Note: the PDK is modified. The flow below ran on IHP SG13G2 with a modified .lib file, in which the cells' delays, pin capacitances and power were randomly rescaled. The results are therefore not those of the original IHP SG13G2. The other PDK files (.lef, .gds, wire RC) are unchanged.

==> config.mk <==
export PLATFORM = ihp-sg13g2
export DESIGN_NAME = itrx_aib_phy_rst_seq
export DESIGN_NICKNAME = d
export VERILOG_FILES = /design/src/rtl/itrx_aib_phy_rst_seq.sv
export SDC_FILE = /design/constraint.sdc
export NUM_CORES = 1
export LEC_CHECK = 0
export BUFFER_PORTS_ARGS = -buffer_cell sg13g2_buf_1
export CAP_MARGIN = 20
export CORE_MARGIN = 24
export CORE_UTILIZATION = 47
export CTS_BUF_LIST = sg13g2_buf_8 sg13g2_buf_16
export CTS_CLUSTER_DIAMETER = 200
export DETAILED_ROUTE_END_ITERATION = 12
export LIB_FILES = /design/modified/sg13g2_stdcell_typ_1p20V_25C.lib
export PLACE_DENSITY = 0.78
export SKIP_CTS_REPAIR_TIMING = 1
export SLEW_MARGIN = 20
export SYNTH_ARGS = -nofsm -noshare
export SYNTH_HDL_FRONTEND = slang
export SYNTH_SLANG_ARGS = --single-unit
==> constraint.sdc <==
create_clock -name clk -period 2.63 [get_ports clk]
set_clock_uncertainty 0.2 [all_clocks]
set_input_delay 0.1315 -clock clk [delete_from_list [all_inputs] [get_ports clk]]
set_output_delay 0.1315 -clock clk [all_outputs]
set_load 0.01 [all_outputs]
==> src/rtl/itrx_aib_phy_rst_seq.sv <==
// itrx_aib_phy_rst_seq
// Link reset sequencer for one AIB channel. It watches link presence and the
// remote PHY's reset handshakes, then releases adapt_rstn, rstn_in and
// adap_rstn_in in AIB order. It handles debounce, fixed release delays,
// handshake timeouts, link loss and software restart.
module itrx_aib_phy_rst_seq #(
    parameter int CNTW     = 16,
    parameter int DBNC_CYC = 16,
    parameter int PHY_DLY  = 8,
    parameter int ADAP_DLY = 8,
    parameter int TMO_CYC  = 1024
) (
    input  logic       clk,
    input  logic       rst,
    input  logic       enable,
    input  logic       ms_nsl,
    input  logic       restart,
    input  logic       por_out,
    input  logic       device_detect,
    input  logic       rstn_out,
    input  logic       adap_rstn_out,
    output logic       adapt_rstn,
    output logic       rstn_in,
    output logic       adap_rstn_in,
    output logic       link_up,
    output logic       seq_err,
    output logic [2:0] seq_state
);

    typedef enum logic [2:0] {
        ST_IDLE      = 3'd0,
        ST_WAIT_LINK = 3'd1,
        ST_PHY_RST   = 3'd2,
        ST_RSTN_REL  = 3'd3,
        ST_ADAP_DLY  = 3'd4,
        ST_ADAP_REL  = 3'd5,
        ST_LINK_UP   = 3'd6,
        ST_ERROR     = 3'd7
    } state_t;

    // Terminal counts: each wait ends on the cycle its counter shows N-1.
    localparam logic [CNTW-1:0] DBNC_LAST = CNTW'(DBNC_CYC - 1);
    localparam logic [CNTW-1:0] PHY_LAST  = CNTW'(PHY_DLY - 1);
    localparam logic [CNTW-1:0] ADAP_LAST = CNTW'(ADAP_DLY - 1);
    localparam logic [CNTW-1:0] TMO_LAST  = CNTW'(TMO_CYC - 1);
    localparam logic [CNTW-1:0] CNT_MAX   = {CNTW{1'b1}};

    logic [1:0] por_sync_q;
    logic [1:0] det_sync_q;
    logic [1:0] rstn_sync_q;
    logic [1:0] adap_sync_q;

    logic       por_out_s;
    logic       device_detect_s;
    logic       rstn_out_s;
    logic       adap_rstn_out_s;
    logic       lp;

    state_t          state_q, state_d;
    logic [CNTW-1:0] cnt_q, cnt_d;
    logic [CNTW-1:0] cnt_inc;
    logic            reenter;

    logic adapt_rstn_q;
    logic rstn_in_q;
    logic adap_rstn_in_q;
    logic link_up_q;
    logic seq_err_q;

    // Two-flop synchronisers for the asynchronous PHY status inputs.
    // NOTE: reset values are chosen so that a freshly reset sequencer reads
    // "no link, no remote release" (por_out high means power-on reset active).
    always_ff @(posedge clk) begin
        if (rst) begin
            por_sync_q  <= 2'b11;
            det_sync_q  <= 2'b00;
            rstn_sync_q <= 2'b00;
            adap_sync_q <= 2'b00;
        end else begin
            por_sync_q  <= {por_sync_q[0], por_out};
            det_sync_q  <= {det_sync_q[0], device_detect};
            rstn_sync_q <= {rstn_sync_q[0], rstn_out};
            adap_sync_q <= {adap_sync_q[0], adap_rstn_out};
        end
    end

    assign por_out_s       = por_sync_q[1];
    assign device_detect_s = det_sync_q[1];
    assign rstn_out_s      = rstn_sync_q[1];
    assign adap_rstn_out_s = adap_sync_q[1];

    // Master sees link presence as the PHY leaving power-on reset; slave uses detect.
    assign lp = ms_nsl ? ~por_out_s : device_detect_s;

    assign cnt_inc = (cnt_q == CNT_MAX) ? cnt_q : cnt_q + CNTW'(1);

    // Next-state and counter decode, in transition priority order.
    always_comb begin
        // NOTE: every variable gets a default before any branch so no path
        // leaves it unassigned and no latch is inferred.
        state_d = state_q;
        cnt_d   = cnt_inc;
        reenter = 1'b0;

        if (!enable) begin
            state_d = ST_IDLE;
        end else if (restart) begin
            state_d = ST_WAIT_LINK;
            reenter = 1'b1;
        end else if (!lp && (state_q inside {[ST_PHY_RST:ST_LINK_UP]})) begin
            state_d = ST_WAIT_LINK;
        end else begin
            case (state_q)
                ST_IDLE: state_d = ST_WAIT_LINK;
                ST_WAIT_LINK: begin
                    if (!lp)                     cnt_d   = '0;
                    else if (cnt_q == DBNC_LAST) state_d = ST_PHY_RST;
                end
                ST_PHY_RST: begin
                    if (cnt_q == PHY_LAST) state_d = ST_RSTN_REL;
                end
                ST_RSTN_REL: begin
                    if (rstn_out_s)             state_d = ST_ADAP_DLY;
                    else if (cnt_q == TMO_LAST) state_d = ST_ERROR;
                end
                ST_ADAP_DLY: begin
                    if (!rstn_out_s)             state_d = ST_WAIT_LINK;
                    else if (cnt_q == ADAP_LAST) state_d = ST_ADAP_REL;
                end
                ST_ADAP_REL: begin
                    if (!rstn_out_s)            state_d = ST_WAIT_LINK;
                    else if (adap_rstn_out_s)   state_d = ST_LINK_UP;
                    else if (cnt_q == TMO_LAST) state_d = ST_ERROR;
                end
                ST_LINK_UP: begin
                    if (!rstn_out_s || !adap_rstn_out_s) state_d = ST_WAIT_LINK;
                end
                ST_ERROR: state_d = ST_ERROR;
                default:  state_d = ST_IDLE;
            endcase
        end

        // Any state entry, including a restart back into WAIT_LINK, restarts the count.
        if (reenter || (state_d != state_q)) begin
            cnt_d = '0;
        end
    end

    // State, counter and outputs all load from the next-state decode on the same edge.
    // NOTE: sequential state uses non-blocking assignments only, so every flop
    // samples the pre-edge values regardless of statement order.
    always_ff @(posedge clk) begin
        if (rst) begin
            state_q        <= ST_IDLE;
            cnt_q          <= '0;
            adapt_rstn_q   <= 1'b0;
            rstn_in_q      <= 1'b0;
            adap_rstn_in_q <= 1'b0;
            link_up_q      <= 1'b0;
            seq_err_q      <= 1'b0;
        end else begin
            state_q        <= state_d;
            cnt_q          <= cnt_d;
            adapt_rstn_q   <= state_d inside {[ST_PHY_RST:ST_LINK_UP]};
            rstn_in_q      <= state_d inside {[ST_RSTN_REL:ST_LINK_UP]};
            adap_rstn_in_q <= state_d inside {ST_ADAP_REL, ST_LINK_UP};
            link_up_q      <= (state_d == ST_LINK_UP);
            seq_err_q      <= (state_d == ST_ERROR);
        end
    end

    assign adapt_rstn   = adapt_rstn_q;
    assign rstn_in      = rstn_in_q;
    assign adap_rstn_in = adap_rstn_in_q;
    assign link_up      = link_up_q;
    assign seq_err      = seq_err_q;
    assign seq_state    = state_q;

endmodule
==> ihp-sg13g2_excerpts/config.mk <==
# From ihp-sg13g2/config.mk (excerpt)
# The design's config.mk overrides what is set with ?=.
export DONT_USE_CELLS += \
sg13g2_lgcp_1 \
sg13g2_sighold \
sg13g2_slgcp_1 \
sg13g2_dfrbp_2
export IO_PLACER_V ?= Metal2
export IO_PLACER_H ?= Metal3
export MIN_ROUTING_LAYER    ?= Metal2
export MAX_ROUTING_LAYER    ?= Metal5
==> ihp-sg13g2_excerpts/tech.lef <==
# From ihp-sg13g2/lef/sg13g2_tech.lef (excerpt)
LAYER Metal1
  TYPE ROUTING ;
  DIRECTION HORIZONTAL ;
  PITCH 0.42 ;
  WIDTH 0.16 ;
END Metal1
LAYER Metal2
  TYPE ROUTING ;
  DIRECTION VERTICAL ;
  PITCH 0.48 ;
  WIDTH 0.20 ;
END Metal2
LAYER Metal3
  TYPE ROUTING ;
  DIRECTION HORIZONTAL ;
  PITCH 0.42 ;
  WIDTH 0.20 ;
END Metal3
LAYER Metal4
  TYPE ROUTING ;
  DIRECTION VERTICAL ;
  PITCH 0.48 ;
  WIDTH 0.20 ;
END Metal4
LAYER Metal5
  TYPE ROUTING ;
  DIRECTION HORIZONTAL ;
  PITCH 0.42 ;
  WIDTH 0.20 ;
END Metal5
# From ihp-sg13g2/lef/sg13g2_stdcell.lef (excerpt)
SITE CoreSite
  CLASS CORE ;
  SIZE 0.48 BY 3.78 ;
END CoreSite
==> ihp-sg13g2_excerpts/setRC.tcl <==
# From ihp-sg13g2/setRC.tcl (excerpt)
# Resistance in kohm and capacitance in pF, per um of wire. Final timing uses extracted values instead.
set_layer_rc -layer Metal2 -resistance 2.53519E-03 -capacitance 1.69121E-04
set_layer_rc -layer Metal3 -resistance 1.54329E-03 -capacitance 1.82832E-04
set_layer_rc -layer Metal4 -resistance 6.31424E-04 -capacitance 1.66454E-04
set_layer_rc -layer Metal5 -resistance 6.84051E-04 -capacitance 8.57431E-05
set_wire_rc -signal -resistance 2.07259E-03 -capacitance 1.73072E-04
set_wire_rc -clock -resistance 2.48603E-03 -capacitance 1.44812E-04
==> ihp-sg13g2_excerpts/modified/cells.lib <==
/* modified .lib: these are not the original PDK's values */
/* Excerpt of the modified library that the flow read. It holds, for a selection of cell families,
   the type with the most instances after synthesis of the first run. Some cells of the worst setup
   path after layout of the first run are included. Some of that path's arcs have their delay table,
   with only the index points near the path's slews and loads. Where several tables fit an arc's
   edges, the slowest sets its delay; tables that set no delay on this path are left out. Further
   tables are examples, with their first few index points only. Other cells, attributes and tables
   are omitted. */
/* /design/modified/sg13g2_stdcell_typ_1p20V_25C.lib (modified) */
library (sg13g2_stdcell_typ_1p20V_25C) {
  delay_model : table_lookup;
  capacitive_load_unit (1,pf);
  leakage_power_unit : "1pW";
  time_unit : "1ns";
  voltage_unit : "1V";
  nom_voltage : 1.2;
  power_lut_template (POWER_7x7ds1) {
    variable_1 : input_transition_time;
    variable_2 : total_output_net_capacitance;
  }
  lu_table_template (TIMING_DELAY_7x7ds1) {
    variable_1 : input_net_transition;
    variable_2 : total_output_net_capacitance;
  }
  power_lut_template (passive_POWER_7x1ds1) {
    variable_1 : input_transition_time;
  }
  cell (sg13g2_a21oi_1) {
    area : 9.072;
    cell_leakage_power : 66.3967;
    pin (Y) {
      direction : "output";
      function : "!((A1*A2)+B1)";
      max_capacitance : 0.3;
    }
    pin (A1) {
      direction : "input";
      capacitance : 0.00322489;
    }
    pin (A2) {
      direction : "input";
      capacitance : 0.00326295;
    }
    pin (B1) {
      direction : "input";
      capacitance : 0.00307977;
    }
  }
  cell (sg13g2_a22oi_1) {
    area : 10.8486;
    pin (Y) {
      direction : "output";
      function : "!((A1*A2)+(B1*B2))";
      max_capacitance : 0.3;
      timing () {
        related_pin : "A1";
        timing_sense : negative_unate;
        timing_type : combinational;
        when : "(A2 * B1)";
        cell_rise (TIMING_DELAY_7x7ds1) {
          index_1 ("0.0186, 0.0966");
          index_2 ("0.001, 0.0234, 0.039");
          values ( \
            "0.041638, 0.142873, 0.212321", \
            "0.0631616, 0.168519, 0.238253" \
          );
        }
      }
    }
    pin (A1) {
      direction : "input";
      capacitance : 0.00332086;
    }
    pin (A2) {
      direction : "input";
      capacitance : 0.00331239;
    }
    pin (B1) {
      direction : "input";
      capacitance : 0.00325052;
    }
    pin (B2) {
      direction : "input";
      capacitance : 0.00322647;
    }
  }
  cell (sg13g2_and2_1) {
    area : 9.072;
    cell_leakage_power : 48.1635;
    pin (X) {
      direction : "output";
      function : "(A*B)";
      max_capacitance : 0.3;
      timing () {
        related_pin : "A";
        timing_sense : positive_unate;
        timing_type : combinational;
        cell_rise (TIMING_DELAY_7x7ds1) {
          index_1 ("0.0966, 0.174");
          index_2 ("0.001, 0.0234, 0.039");
          values ( \
            "0.0807595, 0.137961, 0.173735", \
            "0.098081, 0.15596, 0.191919" \
          );
        }
      }
      internal_power () {
        related_pin : "B";
        rise_power (POWER_7x7ds1) {
          index_1 ("0.0186, 0.0966, 0.174");
          index_2 ("0.001, 0.0234");
          values ( \
            "0.00889983, 0.00935822", \
            "0.00861905, 0.00902938", \
            "0.0085679, 0.00890995" \
          );
        }
      }
    }
    pin (A) {
      direction : "input";
      capacitance : 0.00305107;
    }
    pin (B) {
      direction : "input";
      capacitance : 0.00304334;
    }
  }
  cell (sg13g2_buf_1) {
    area : 7.2576;
    pin (X) {
      direction : "output";
      function : "A";
      max_capacitance : 0.3;
      timing () {
        related_pin : "A";
        timing_sense : positive_unate;
        timing_type : combinational;
        cell_rise (TIMING_DELAY_7x7ds1) {
          index_1 ("0.0186, 0.0966, 0.174, 0.3294, 0.6408, 1.263");
          index_2 ("0.0234, 0.039, 0.0648");
          values ( \
            "0.107243, 0.147769, 0.214662", \
            "0.138782, 0.179374, 0.246162", \
            "0.158824, 0.199339, 0.266239", \
            "0.188515, 0.228953, 0.295551", \
            "0.231577, 0.271669, 0.338182", \
            "0.29311, 0.333129, 0.399111" \
          );
        }
      }
    }
    pin (A) {
      direction : "input";
      capacitance : 0.00181071;
    }
  }
  cell (sg13g2_buf_2) {
    area : 9.072;
    cell_leakage_power : 128.897;
    pin (X) {
      direction : "output";
      function : "A";
      max_capacitance : 0.6;
    }
    pin (A) {
      direction : "input";
      capacitance : 0.00209541;
    }
  }
  cell (sg13g2_dfrbpq_1) {
    area : 48.9888;
    cell_leakage_power : 372.677;
    pin (Q) {
      direction : "output";
      function : "IQ";
      max_capacitance : 0.3;
      timing () {
        related_pin : "CLK";
        timing_sense : non_unate;
        timing_type : rising_edge;
        cell_rise (TIMING_DELAY_7x7ds1) {
          index_1 ("0.0186, 0.0966");
          index_2 ("0.001, 0.0234, 0.039");
          values ( \
            "0.106292, 0.150658, 0.180113", \
            "0.13184, 0.176597, 0.206131" \
          );
        }
      }
    }
    pin (CLK) {
      direction : "input";
      capacitance : 0.00310204;
      internal_power () {
        rise_power (passive_POWER_7x1ds1) {
          index_1 ("0.0186, 0.0966");
          values ( \
            "0.00894791, 0.00863501" \
          );
        }
      }
    }
    pin (D) {
      direction : "input";
      capacitance : 0.00158997;
    }
    pin (RESET_B) {
      direction : "input";
      capacitance : 0.00569706;
    }
    ff (IQ,IQN) {
      clear : "RESET_B'";
      clocked_on : "CLK";
      next_state : "D";
    }
  }
  cell (sg13g2_inv_1) {
    area : 5.4432;
    cell_leakage_power : 43.4722;
    pin (Y) {
      direction : "output";
      function : "!(A)";
      max_capacitance : 0.3;
      timing () {
        related_pin : "A";
        timing_sense : negative_unate;
        timing_type : combinational;
        cell_rise (TIMING_DELAY_7x7ds1) {
          index_1 ("0.0186, 0.0966");
          index_2 ("0.001, 0.0234, 0.039");
          values ( \
            "0.0191252, 0.0789541, 0.119167", \
            "0.0370451, 0.118462, 0.160278" \
          );
        }
      }
    }
    pin (A) {
      direction : "input";
      capacitance : 0.00344094;
    }
  }
  cell (sg13g2_mux2_2) {
    area : 19.9584;
    cell_leakage_power : 188.668;
    pin (X) {
      direction : "output";
      function : "(!S*A0)+(S*A1)";
      max_capacitance : 0.6;
      timing () {
        related_pin : "A0";
        timing_sense : positive_unate;
        timing_type : combinational;
        cell_rise (TIMING_DELAY_7x7ds1) {
          index_1 ("0.0186, 0.0966");
          index_2 ("0.001, 0.0468, 0.078");
          values ( \
            "0.0594075, 0.110723, 0.139903", \
            "0.0842747, 0.135885, 0.165017" \
          );
        }
      }
    }
    pin (A0) {
      direction : "input";
      capacitance : 0.00252259;
    }
    pin (A1) {
      direction : "input";
      capacitance : 0.0026165;
    }
    pin (S) {
      direction : "input";
      capacitance : 0.00458838;
    }
  }
  cell (sg13g2_nand2_1) {
    area : 7.2576;
    cell_leakage_power : 32.4982;
    pin (Y) {
      direction : "output";
      function : "!(A*B)";
      max_capacitance : 0.3;
      internal_power () {
        related_pin : "B";
        rise_power (POWER_7x7ds1) {
          index_1 ("0.0186, 0.0966");
          index_2 ("0.001, 0.0234");
          values ( \
            "0.00157288, 0.00169185", \
            "0.00144987, 0.00158208" \
          );
        }
      }
    }
    pin (A) {
      direction : "input";
      capacitance : 0.00334768;
    }
    pin (B) {
      direction : "input";
      capacitance : 0.00345462;
    }
  }
  cell (sg13g2_nand3_1) {
    area : 9.072;
    pin (Y) {
      direction : "output";
      function : "!(A*B*C)";
      max_capacitance : 0.3;
      timing () {
        related_pin : "B";
        timing_sense : negative_unate;
        timing_type : combinational;
        cell_fall (TIMING_DELAY_7x7ds1) {
          index_1 ("0.0966, 0.174, 0.3294");
          index_2 ("0.001, 0.0234");
          values ( \
            "0.0507526, 0.142762", \
            "0.0617196, 0.162951", \
            "0.0765069, 0.197457" \
          );
        }
      }
    }
    pin (A) {
      direction : "input";
      capacitance : 0.00334053;
    }
    pin (B) {
      direction : "input";
      capacitance : 0.00349101;
    }
    pin (C) {
      direction : "input";
      capacitance : 0.00345584;
    }
  }
  cell (sg13g2_nor2_1) {
    area : 7.2576;
    cell_leakage_power : 54.7295;
    pin (Y) {
      direction : "output";
      function : "!(A+B)";
      max_capacitance : 0.3;
      timing () {
        related_pin : "A";
        timing_sense : negative_unate;
        timing_type : combinational;
        cell_rise (TIMING_DELAY_7x7ds1) {
          index_1 ("0.0186, 0.0966, 0.174");
          index_2 ("0.001, 0.0234, 0.039");
          values ( \
            "0.0230713, 0.0951044, 0.144483", \
            "0.0360858, 0.112222, 0.161767", \
            "0.0431574, 0.127158, 0.177334" \
          );
        }
      }
    }
    pin (A) {
      direction : "input";
      capacitance : 0.00273661;
    }
    pin (B) {
      direction : "input";
      capacitance : 0.00262715;
    }
  }
  cell (sg13g2_o21ai_1) {
    area : 9.072;
    cell_leakage_power : 65.8528;
    pin (Y) {
      direction : "output";
      function : "!((A1+A2)*B1)";
      max_capacitance : 0.3;
      timing () {
        related_pin : "B1";
        timing_sense : negative_unate;
        timing_type : combinational;
        when : "(!A1 * A2)";
        cell_fall (TIMING_DELAY_7x7ds1) {
          index_1 ("0.0186, 0.0966");
          index_2 ("0.001, 0.0234");
          values ( \
            "0.0302272, 0.124167", \
            "0.0508055, 0.163256" \
          );
        }
      }
    }
    pin (A1) {
      direction : "input";
      capacitance : 0.00354013;
    }
    pin (A2) {
      direction : "input";
      capacitance : 0.00350763;
    }
    pin (B1) {
      direction : "input";
      capacitance : 0.00337011;
    }
  }
  cell (sg13g2_or2_1) {
    area : 9.072;
    cell_leakage_power : 85.0223;
    pin (X) {
      direction : "output";
      function : "(A+B)";
      max_capacitance : 0.3;
      timing () {
        related_pin : "A";
        timing_sense : positive_unate;
        timing_type : combinational;
        cell_rise (TIMING_DELAY_7x7ds1) {
          index_1 ("0.0186, 0.0966, 0.174");
          index_2 ("0.001, 0.0234");
          values ( \
            "0.0479117, 0.10399", \
            "0.0795008, 0.136024", \
            "0.0998725, 0.157134" \
          );
        }
      }
    }
    pin (A) {
      direction : "input";
      capacitance : 0.0029625;
    }
    pin (B) {
      direction : "input";
      capacitance : 0.00275654;
    }
  }
  cell (sg13g2_tiehi) {
    area : 7.2576;
    cell_leakage_power : 22.6458;
    pin (L_HI) {
      direction : "output";
      function : "1";
    }
  }
  cell (sg13g2_xor2_1) {
    area : 14.5152;
    cell_leakage_power : 114.587;
    pin (X) {
      direction : "output";
      function : "(A^B)";
      max_capacitance : 0.3;
      timing () {
        related_pin : "A";
        timing_sense : non_unate;
        timing_type : combinational;
        cell_rise (TIMING_DELAY_7x7ds1) {
          index_1 ("0.0186, 0.0966, 0.174");
          index_2 ("0.001, 0.0234");
          values ( \
            "0.0546154, 0.17732", \
            "0.0812258, 0.208103", \
            "0.0975105, 0.234016" \
          );
        }
      }
    }
    pin (A) {
      direction : "input";
      capacitance : 0.00563036;
    }
    pin (B) {
      direction : "input";
      capacitance : 0.0050329;
    }
  }
}
Results with the modified .lib:
-- Use of the excerpt's cells after synthesis of the first run
- cells by type (cell type ; number ; area of all instances (µm²)):
    dfrbpq_1 ; 32 ; 1567.6
    nand2_1 ; 23 ; 166.9
    and2_1 ; 20 ; 181.4
    nor2_1 ; 14 ; 101.6
    nand3_1 ; 13 ; 117.9
    o21ai_1 ; 8 ; 72.6
    a21oi_1 ; 7 ; 63.5
    or2_1 ; 7 ; 63.5
    inv_1 ; 7 ; 38.1
    buf_2 ; 5 ; 45.4
    xor2_1 ; 4 ; 58.1
    buf_1 ; 3 ; 21.8
    a22oi_1 ; 2 ; 21.7
    mux2_2 ; 1 ; 20.0
    tiehi ; 1 ; 7.3
    types not in the excerpt (17) ; 60 ; 733.0
    all cells ; 207 ; 3280.4

-- Worst setup path after layout of the first run, arc by arc
Extracted parasitics: loads include the wires, and delays are computed at the effective capacitance, not at the whole load.
- path type: reg2reg
- clock arrival at the launching flip-flop: 0.1472 ns
- arc by arc (cell type ; pins ; edges ; wire delay to the input (ns) ; slew at the input (ns) ; fanout ; load capacitance (pF) ; cell delay (ns)):
    dfrbpq_1 ; CLK -> Q ; rise -> rise ; 0.0000 ; 0.0228 ; 5 ; 0.0198 ; 0.1448
    buf_1 ; A -> X ; rise -> rise ; 0.0002 ; 0.0598 ; 8 ; 0.0336 ; 0.1502
    buf_1 ; A -> X ; rise -> rise ; 0.0006 ; 0.1327 ; 7 ; 0.0312 ; 0.1682
    and2_1 ; A -> X ; rise -> rise ; 0.0004 ; 0.1238 ; 2 ; 0.0102 ; 0.1105
    o21ai_1 ; B1 -> Y ; rise -> fall ; 0.0001 ; 0.0453 ; 1 ; 0.0052 ; 0.0558
    a22oi_1 ; A1 -> Y ; fall -> rise ; 0.0000 ; 0.0513 ; 3 ; 0.0136 ; 0.1084
    nand3_1 ; B -> Y ; rise -> fall ; 0.0002 ; 0.1136 ; 1 ; 0.0040 ; 0.0656
    a221oi_1 ; A1 -> Y ; fall -> rise ; 0.0000 ; 0.0424 ; 7 ; 0.0369 ; 0.3351
    buf_1 ; A -> X ; rise -> rise ; 0.0011 ; 0.3915 ; 6 ; 0.0271 ; 0.2063
    and2_1 ; A -> X ; rise -> rise ; 0.0003 ; 0.1103 ; 1 ; 0.0034 ; 0.0899
- data arrival time: 1.5852 ns
- data required time: 2.4990 ns
- setup slack: 0.9138 ns

Results with the modified .lib:
==> out/summary.txt, run 1 <==
Setup WS pre-CTS -> 0.928 ns
Die Footprint -> 17300 sq um
HPWL after DPL -> 3970 um
Clock Latency Late Sink -> 0.15 ns
Post-route worst setup slack -> 0.914 ns
Worst Setup Start Kind -> flop
Max-cap viol count -> 0
R2R depth -> 9
Crit path kind -> flop to flop
Largest area contributor in the netlist -> dfrbpq_1
Failing checks -> negative hold slack
Post-route insts no fill -> 268
Gate Count Post-Synth -> 207
Max Buffers Root-to-Sink -> 2
Drt drc -> 0
Hold path startpoint -> por_sync_q[0]$_SDFF_PP1_
IO Pins -> 17
Top-count cell post-synth -> dfrbpq_1
Number of core rows -> 21
Yosys warning count -> 1
Endpoint of the worst register-to-register path -> cnt_q[1]$_SDFF_PP0_
DR WL Metal3 -> 2210 um
Max-fanout violation count -> 0
Vias per cell -> 5.54
Commonest cells in the netlist -> dfrbpq_1, nand2_1, and2_1
Routed wire per std cell -> 20.1 um
GRT overflow -> 0
H-tree depth -> 3
WHS Path Cells -> 1
Width of the die -> 132 um
Synth area leaders -> dfrbpq_1, and2_1, nand2_1
Mean Syn Cell Area -> 15.8 sq um
Synthesized area -> 3280 sq um
Critical path data required time -> 2.50 ns
Critical-path maximum fanout -> 8
Pleak -> 86.4 nW
Max-slew headroom -> 0.844
Post-route setup TNS -> 0 ns
Synth cell types -> 32
ANT nets after route -> 0
Total clock sinks -> 32
Hold Fails Final Rpt -> 1
Final wirelength -> 5390 um
R2r startpoint -> seq_state[2]$_SDFF_PP0_
Final setup viols -> 0
DRT Metal2 WL -> 3020 um
Max Clk Rate -> 0.583 GHz
Vias in the first global route -> 1465
Antenna violations before repair -> 0
DP Cell Count -> 251
Antenna diodes -> 0
Synth-to-Final Area Change -> 17.8%
Status -> finished with violations
Port Buffers -> 16
Share of cells above drive strength 1 -> 0.0410
Largest net degree at the start of global routing -> 9
GRT Overall Usage -> 0.0425
Worst reg-to-reg setup slack -> 0.91 ns
Final Cycle Share -> 0.653
Main synth FF type -> dfrbpq_1
Synthesized flop and latch total -> 32
Setup crit end kind -> flop
N_taps -> 0
PwrDens -> 252 nW/um^2
Top cell type's share of synthesized area -> 0.478
WHS Endpoint -> por_sync_q[1]$_SDFF_PP1_
Seq/Total Area, Yosys -> 0.478
Final min period -> 1.72 ns
Via count -> 1485
WP data arrival -> 1.59 ns
Clock-pin transition on the worst setup and hold timing paths -> 0.02 ns
First-pass GRT wire length -> 8250 um
Setup repair after global routing missed its margin -> no
Worst slew pin tran -> 0.392 ns
GP Congestion -> 0.482
Fill cells -> 359
Starting Density -> 0.495
Inserted Clock Buffers -> 9
Initial DRC count -> 48
Core Area -> 6630 sq um
Die height -> 132 um
Net count, final -> 279
Hold Crit Class -> flop to flop
Final Max Tran Viols -> 0
TritonCTS clock tree -> built
Initial DRT Pass Iterations -> 4
Worst hold slack -> -0.00125 ns
Peak VDD IR -> 2.01 mV
CTS root buf -> buf_8
Metal4 wire length -> 153 um
[cells in the final DEF (no fill, tap or decap), types with 4 or more instances in the layout]
cell	netlist	layout
o21ai_1	8	8
and2_1	20	20
inv_1	7	7
xor2_1	4	4
buf_8	1	9
nor3_1	5	5
nor4_1	4	4
nand3_1	13	13
nor2_1	14	14
nand4_1	6	6
a21oi_1	7	7
nor2b_1	8	8
and3_1	5	5
nand2b_1	9	9
buf_1	3	25
a21o_1	5	5
tiehi	1	32
dfrbpq_1	32	32
nand2_1	23	23
or2_1	7	7
dlygate4sd3_1	0	8
[kinds of logic (layout without fill, tap and decap cells)]
family,after synthesis,in the layout,synth area share
AOI/OAI and AO/OA,25,25,0.0807
xor gates and xnor gates,7,7,0.0310
buffers and inverters,19,49,0.0619
DFF,32,32,0.478
muxes,2,2,0.0116
other,1,32,0.00221
and+or+nand+nor,121,121,0.335
[sequential cells by signal (all words and copies together) (netlist names), 2 cells and up]
signal and flops:
adap_sync_q 2, cnt_q 16, det_sync_q 2, por_sync_q 2
rstn_sync_q 2, seq_state 3
[final cells by class]
cell class / instances / area, sq um / share of cell area
clock buffers: 9 / 212 / 0.0549
inverters: 7 / 38.1 / 0.00986
multi-input cells: 155 / 1500 / 0.389
flip-flops and latches: 32 / 1570 / 0.406
tie cells: 32 / 232 / 0.0601
repair buffers: 33 / 312 / 0.0808
[how the worst max path moves through the flow]
stage	startpoint	to	cells after the start
2_1_floorplan	cnt_q[14]$_SDFF_PP0_	cnt_q[5]$_SDFF_PP0_	9
3_5_place_dp	seq_state[2]$_SDFF_PP0_	cnt_q[3]$_SDFF_PP0_	9
4_1_cts	seq_state[2]$_SDFF_PP0_	cnt_q[1]$_SDFF_PP0_	9
6_report	seq_state[2]$_SDFF_PP0_	cnt_q[1]$_SDFF_PP0_	9
5_1_grt	seq_state[2]$_SDFF_PP0_	cnt_q[1]$_SDFF_PP0_	9
3_3_place_gp	cnt_q[14]$_SDFF_PP0_	cnt_q[4]$_SDFF_PP0_	8
[stage by stage]
| step | power (mW) | hold slack (ns) | cell area [sq um] | utilization |
|---|---|---|---|---|
| global route | 1.01 | 0.00824 | 3860 | 0.583 |
| global placement | 0.596 | -0.0431 | 3520 | 0.531 |
| floorplan | 0.592 | -0.0437 | 3510 | - |
| finish | 0.975 | -0.00125 | 3860 | 0.583 |
| CTS | 0.972 | -0.122 | 3730 | 0.563 |
| detailed placement | 0.597 | -0.0409 | 3520 | 0.531 |
[power by group]
part / switching, mW / internal [mW]
registers: 0.00438 / 0.541
logic: 0.0326 / 0.0240
clock network: 0.128 / 0.245
total: 0.165 / 0.810
[routing by layer]
layer   track usage  part of all wire  vias up
Metal1            -                 -      815
Metal2        0.107              0.56      635
Metal3       0.0671              0.41       35
Metal4            0             0.028        0
Metal5            0                 0        -
[critical path, stage by stage, from the launching register on]
cell	delay [ns]
dfrbpq_1	0.14
buf_1	0.15
buf_1	0.17
and2_1	0.11
o21ai_1	0.06
a22oi_1	0.11
nand3_1	0.07
a221oi_1	0.34
buf_1	0.21
and2_1	0.09
Power figures use the tool's default switching activity.
==> inputs of run 2 (changes only) <==
Settings changed: PLACE_DENSITY 0.78 to 0.8.
Clock period 2.63 ns to 1.5 ns, I/O delays scaled along.
Results with the modified .lib:
==> run 2 against run 1 <==
The flow now finishes without violations; global-route usage up 0.21 points; combinational power increased by 84%; count of clock-buffer cells in the layout did not move; routed wire length shrank 2.5%; flip-flop and latch count did not move; sequential power up 75%; die area did not move; core utilization rose by 1.1 points; final area is 1.9% higher; highest routed layer unchanged.
==> out/summary.txt, run 2 (synthesis gave the netlist of run 1 again) <==
Max-slew headroom -> 0.908 (was 0.844)
Drt drc -> 0 (unchanged)
H-tree depth -> 3 (unchanged)
Hold Fails Final Rpt -> 0 (was 1)
HPWL after DPL -> 4010 um (was 3970 um)
Antenna violations before repair -> 0 (unchanged)
GRT overflow -> 0 (unchanged)
Starting Density -> 0.495 (unchanged)
Net count, final -> 287 (was 279)
Area of the multi-input gates -> 1500 sq um (unchanged)
Max-fanout violation count -> 0 (unchanged)
Via count -> 1496 (was 1485)
Fill cells -> 342 (was 359)
Setup crit end kind -> flop (unchanged)
N_taps -> 0 (unchanged)
CTS root buf -> buf_8 (unchanged)
GRT Overall Usage -> 0.0446 (was 0.0425)
Vias in the first global route -> 1506 (was 1465)
Final Cycle Share -> 0.944 (was 0.653)
PwrDens -> 433 nW/um^2 (was 252 nW/um^2)
Routed wire per std cell -> 19.0 um (was 20.1 um)
Die height -> 132 um (unchanged)
Worst slew pin tran -> 0.231 ns (was 0.392 ns)
Largest register FFs -> 16 (unchanged)
Port Buffers -> 16 (unchanged)
Width of the die -> 132 um (unchanged)
WP data arrival -> 1.28 ns (was 1.59 ns)
IO Pins -> 17 (unchanged)
Initial DRT Pass Iterations -> 5 (was 4)
Core Area -> 6630 sq um (unchanged)
Critical-path maximum fanout -> 6 (was 8)
Worst Setup SP -> cnt_q[14]$_SDFF_PP0_ (was seq_state[2]$_SDFF_PP0_)
Clock Latency Late Sink -> 0.14 ns (was 0.15 ns)
Max Clk Rate -> 0.706 GHz (was 0.583 GHz)
Max Buffers Root-to-Sink -> 2 (unchanged)
Antenna diodes -> 0 (unchanged)
Max-cap viol count -> 0 (unchanged)
Post-route worst setup slack -> 0.0838 ns (was 0.914 ns)
Post-route insts no fill -> 276 (was 268)
ANT nets after route -> 0 (unchanged)
Final Max Tran Viols -> 0 (unchanged)
Hold path startpoint -> por_sync_q[0]$_SDFF_PP1_ (unchanged)
Hold Crit Class -> flop to flop (unchanged)
Clock-pin transition on the worst setup and hold timing paths -> 0.02 ns (about the same)
R2r startpoint -> cnt_q[14]$_SDFF_PP0_ (was seq_state[2]$_SDFF_PP0_)
Sequential Power Share -> 0.560 (was 0.559)
Setup WS pre-CTS -> 0.0889 ns (was 0.928 ns)
Synth-to-Final Area Change -> 20.0% (was 17.8%)
Int Pwr -> 1.43 mW (was 810 uW)
Comb pwr share -> 0.061 (was 0.058)
Final Power -> 1.71 mW (was 975 uW)
Most frequent cells in the layout -> dfrbpq_1, tiehi, buf_1, nand2_1, and2_1 (unchanged)
Vias per cell -> 5.42 (was 5.54)
FF/Latch Area -> 1570 sq um (unchanged)
Total clock sinks -> 32 (unchanged)
Final min period -> 1.42 ns (was 1.72 ns)
Post-layout instance area -> 3940 sq um (was 3860 sq um)
Final wirelength -> 5260 um (was 5390 um)
TritonCTS clock tree -> built (unchanged)
Clock power frac -> 0.379 (was 0.383)
Largest net degree at the start of global routing -> 9 (unchanged)
Share of cells above drive strength 1 -> 0.0471 (was 0.0410)
Worst Setup Start Kind -> flop (unchanged)
Critical path data required time -> 1.37 ns (was 2.50 ns)
Status -> finished, final reports clean (was finished with violations)
Die Footprint -> 17300 sq um (unchanged)
Final setup viols -> 0 (unchanged)
First-pass GRT wire length -> 8600 um (was 8250 um)
DP Cell Count -> 256 (was 251)
Number of core rows -> 21 (unchanged)
Peak VDD IR -> 6.75 mV (was 2.01 mV)
P_sw -> 281 uW (was 165 uW)
Initial DRC count -> 73 (was 48)
Inserted Clock Buffers -> 9 (unchanged)
Sw Ratio -> 0.165 (was 0.169)
Crit path kind -> flop to flop (unchanged)
GP Congestion -> 0.474 (was 0.482)
Most flop-heavy register -> cnt_q (unchanged)
Pleak -> 86.9 nW (was 86.4 nW)
Dpl cell area -> 3560 sq um (was 3520 sq um)
## run 2: layer usage
layer	up-vias	wire [um]	global-route usage	share of wire
Metal4	0	240	0.00106	0.046
Metal1	837	-	-	-
Metal3	46	2030	0.0671	0.39
Metal2	613	2980	0.116	0.57
Metal5	-	0	0	0
## run 2: power by group through the flow
stage | combinational (mW) | sequential, mW | clock [mW]
2_1_floorplan | 0.0788 | 0.960 | 0
3_3_place_gp | 0.0832 | 0.961 | 0
3_5_place_dp | 0.0859 | 0.962 | 0
4_1_cts | 0.0863 | 0.955 | 0.666
5_1_grt | 0.117 | 0.957 | 0.705
6_report | 0.104 | 0.955 | 0.647
## run 2: path summary, 6_finish.rpt
check / endpoint / slack [ns] / cells past startpoint
setup / recovery: cnt_q[13]$_SDFF_PP0_ / 0.08 / 8
hold / removal: por_sync_q[1]$_SDFF_PP1_ / 0.006 / 1
hold reg to reg: por_sync_q[1]$_SDFF_PP1_ / 0.006 / 1
setup reg to reg: cnt_q[13]$_SDFF_PP0_ / 0.08 / 8
## run 2: cell type report
cell class,count,share of cell area
Clock buffer,9,0.0539
Inverter,7,0.00968
Multi-Input combinational cell,155,0.382
Sequential cell,32,0.398
Tie cell,32,0.0590
Timing Repair Buffer,41,0.0977
## run 2: stage by stage
| stage | setup TNS [ns] | utilization | hold WS [ns] |
|---|---|---|---|
| 3_5_place_dp | 0 | 0.537 | -0.0418 |
| 3_3_place_gp | 0 | 0.537 | -0.0432 |
| 6_report | 0 | 0.594 | 0.00596 |
| 2_1_floorplan | 0 | - | -0.0720 |
| 5_1_grt | -0.0726 | 0.594 | 0.0174 |
| 4_1_cts | 0 | 0.569 | -0.179 |
## run 2: critical path, stage by stage (launching register included)
cell and delay, ns:
dfrbpq_1 0.14, or4_1 0.18, nand3b_1 0.11, or3_1 0.15, a22oi_1 0.07, nand3_1 0.06, a221oi_1 0.19, buf_4 0.16
and3_1 0.09
==> inputs of run 3 (changes only) <==
Settings changed: HOLD_SLACK_MARGIN set to 0.02.
Clock period 1.5 ns to 1.2 ns, I/O delays scaled along.
Results with the modified .lib:
==> run 3 against run 2 <==
Global-route usage shrank 0.052 points; the flow now finishes with violations (negative setup slack); setup slack worse by 0.24 ns; combinational power is 45% higher; sequential share of layout area is 2.6 points lower; final area up 7.1%; clock power rose by 33%; flip-flop and latch count is the same; first-iteration DRC count increased by 19%.
==> out/summary.txt, run 3 (synthesis gave the netlist of run 1 again) <==
Hold Fails Final Rpt -> 0 (unchanged)
R2r startpoint -> cnt_q[15]$_SDFF_PP0_ (was cnt_q[14]$_SDFF_PP0_)
Status -> finished with violations (was finished, final reports clean)
Net count, final -> 312 (was 287)
Largest register FFs -> 16 (unchanged)
Largest net degree at the start of global routing -> 9 (unchanged)
GP Congestion -> 0.472 (was 0.474)
Dpl cell area -> 3730 sq um (was 3560 sq um)
Worst Setup SP -> cnt_q[15]$_SDFF_PP0_ (was cnt_q[14]$_SDFF_PP0_)
Final Max Tran Viols -> 0 (unchanged)
Cell breakdown of the critical path -> or4_1 > nand3b_1 > or3_1 > a22oi_1 > nand3_1 > a221oi_1 > buf_4 > and3_1 (unchanged)
Worst reg-to-reg setup slack -> -0.15 ns (was 0.08 ns)
Max-cap viol count -> 0 (unchanged)
Antenna violations before repair -> 0 (unchanged)
Routed wire per std cell -> 17.3 um (was 19.0 um)
Vias per cell -> 5.21 (was 5.42)
Vias in the first global route -> 1606 (was 1506)
Most flop-heavy register -> cnt_q (unchanged)
Synth-to-Final Area Change -> 28.6% (was 20.0%)
R2R depth -> 8 (unchanged)
Hold Crit Class -> flop to flop (unchanged)
Antenna diodes -> 0 (unchanged)
Inserted Clock Buffers -> 9 (unchanged)
Clock-pin transition on the worst setup and hold timing paths -> 0.02 ns (about the same)
N_taps -> 0 (unchanged)
Failing checks -> negative setup slack
Number of core rows -> 21 (unchanged)
ANT nets after route -> 0 (unchanged)
Max-fanout violation count -> 0 (unchanged)
Via count -> 1604 (was 1496)
Final min period -> 1.35 ns (was 1.42 ns)
Final Cycle Share -> 1.13 (was 0.944)
Share of cells above drive strength 1 -> 0.0812 (was 0.0471)
Metal4 wire length -> 146 um (was 240 um)
Die Footprint -> 17300 sq um (unchanged)
Max-slew headroom -> 0.920 (was 0.908)
Peak VDD IR -> 3.62 mV (was 6.75 mV)
Critical-path maximum fanout -> 8 (was 6)
Endpoint of the worst register-to-register path -> cnt_q[13]$_SDFF_PP0_ (unchanged)
DR WL Metal3 -> 2090 um (was 2030 um)
Core Area -> 6630 sq um (unchanged)
Setup repair after global routing missed its margin -> yes
Critical Path End -> cnt_q[13]$_SDFF_PP0_ (unchanged)
Initial DRC count -> 87 (was 73)
Crit path kind -> flop to flop (unchanged)
PwrDens -> 523 nW/um^2 (was 433 nW/um^2)
First-pass GRT wire length -> 8640 um (was 8600 um)
Drt drc -> 0 (unchanged)
Post-route worst setup slack -> -0.152 ns (was 0.0838 ns)
Clock Latency Late Sink -> 0.15 ns (was 0.14 ns)
Slowest CP cell -> or4_1 (was a221oi_1)
HPWL after DPL -> 3980 um (was 4010 um)
CTS root buf -> buf_8 (unchanged)
Post-layout instance area -> 4220 sq um (was 3940 sq um)
Setup crit end kind -> flop (unchanged)
IO Pins -> 17 (unchanged)
Total clock sinks -> 32 (unchanged)
Most frequent cells in the layout -> buf_1, tiehi, dfrbpq_1, nand2_1, and2_1 (was dfrbpq_1, tiehi, buf_1, nand2_1, and2_1)
Initial DRT Pass Iterations -> 4 (was 5)
Final wirelength -> 5320 um (was 5260 um)
Post-route setup TNS -> -2.69 ns (was 0 ns)
H-tree depth -> 3 (unchanged)
Max Buffers Root-to-Sink -> 2 (unchanged)
GRT overflow -> 0 (unchanged)
Final setup viols -> 22 (was 0)
Width of the die -> 132 um (unchanged)
Top routing layer in use -> Metal4 (unchanged)
Worst Setup Start Kind -> flop (unchanged)
GRT Overall Usage -> 0.0441 (was 0.0446)
Max Clk Rate -> 0.739 GHz (was 0.706 GHz)
Pleak -> 80.8 nW (was 86.9 nW)
Starting Density -> 0.495 (unchanged)
Worst slew pin tran -> 0.202 ns (was 0.231 ns)
Max stage delay on crit path -> 0.18 ns (was 0.19 ns)
Fill cells -> 354 (was 342)
Port Buffers -> 16 (unchanged)
Commonest non-fill, non-tap cell in the layout -> buf_1
TritonCTS clock tree -> built (unchanged)
Critical path data required time -> 1.07 ns (was 1.37 ns)
DRT Metal2 WL -> 3080 um (was 2980 um)
Die height -> 132 um (unchanged)
WP data arrival -> 1.22 ns (was 1.28 ns)
## run 3: changes by cell type in the layout (fill, tap and decap cells not counted), sizes merged
cell / previous run / this run
buf: 42 / 65
dlygate4sd3: 8 / 10
inv: 7 / 14
## run 3: final cells by class
type / count / area, sq um / share of cell area
Inverter: 7 / 38.1 / 0.00903
Timing Repair Buffer: 66 / 610 / 0.145
Clock buffer: 9 / 212 / 0.0503
Sequential cell: 32 / 1570 / 0.372
Tie cell: 32 / 232 / 0.0551
Clock inverter: 7 / 38.1 / 0.00903
Multi-Input combinational cell: 155 / 1520 / 0.360
## run 3: worst min path at each step
stage | from | end | slack [ns] | depth (start not counted)
floorplan | adap_rstn_out | adap_sync_q[0]$_SDFF_PP0_ | -0.09 | 1
global placement | rstn_sync_q[0]$_SDFF_PP0_ | rstn_sync_q[1]$_SDFF_PP0_ | -0.04 | 1
detailed placement | rstn_sync_q[0]$_SDFF_PP0_ | rstn_sync_q[1]$_SDFF_PP0_ | -0.04 | 1
CTS | device_detect | det_sync_q[0]$_SDFF_PP0_ | -0.19 | 2
global route | cnt_q[0]$_SDFF_PP0_ | cnt_q[0]$_SDFF_PP0_ | 0.1 | 2
finish | cnt_q[0]$_SDFF_PP0_ | cnt_q[0]$_SDFF_PP0_ | 0.07 | 2
## run 3: critical path, delay by kind of cell, from the launching register on
family	cells	cell delay, ns
and+or+nand+nor	5	0.59
AOI/OAI and AO/OA	2	0.23
DFF	1	0.12
buffers and inverters	1	0.14
## run 3: routing by layer
layer,GRT usage,vias up
Metal1,-,894
Metal2,0.115,688
Metal3,0.0665,22
Metal4,0,0
Metal5,0,-
## run 3: where the power goes
group          total, mW  internal [mW]  switching, mW
Sequential          1.19           1.18        0.00961
Clock              0.862          0.557          0.305
Combinational      0.151         0.0760         0.0744
Total               2.21           1.82          0.389
## run 3: through the flow
step                      hold WS, ns  utilization  setup WS, ns  power, mW  instances
after global routing           0.0967        0.636        -0.271       2.30        308
after global placement        -0.0427        0.563        -0.106       1.31        278
after floorplan               -0.0870            -       -0.0890       1.30        238
after CTS                      -0.193        0.600        -0.154       2.18        294
after detailed placement      -0.0381        0.563        -0.137       1.31        278
final                          0.0739        0.636        -0.152       2.21        308
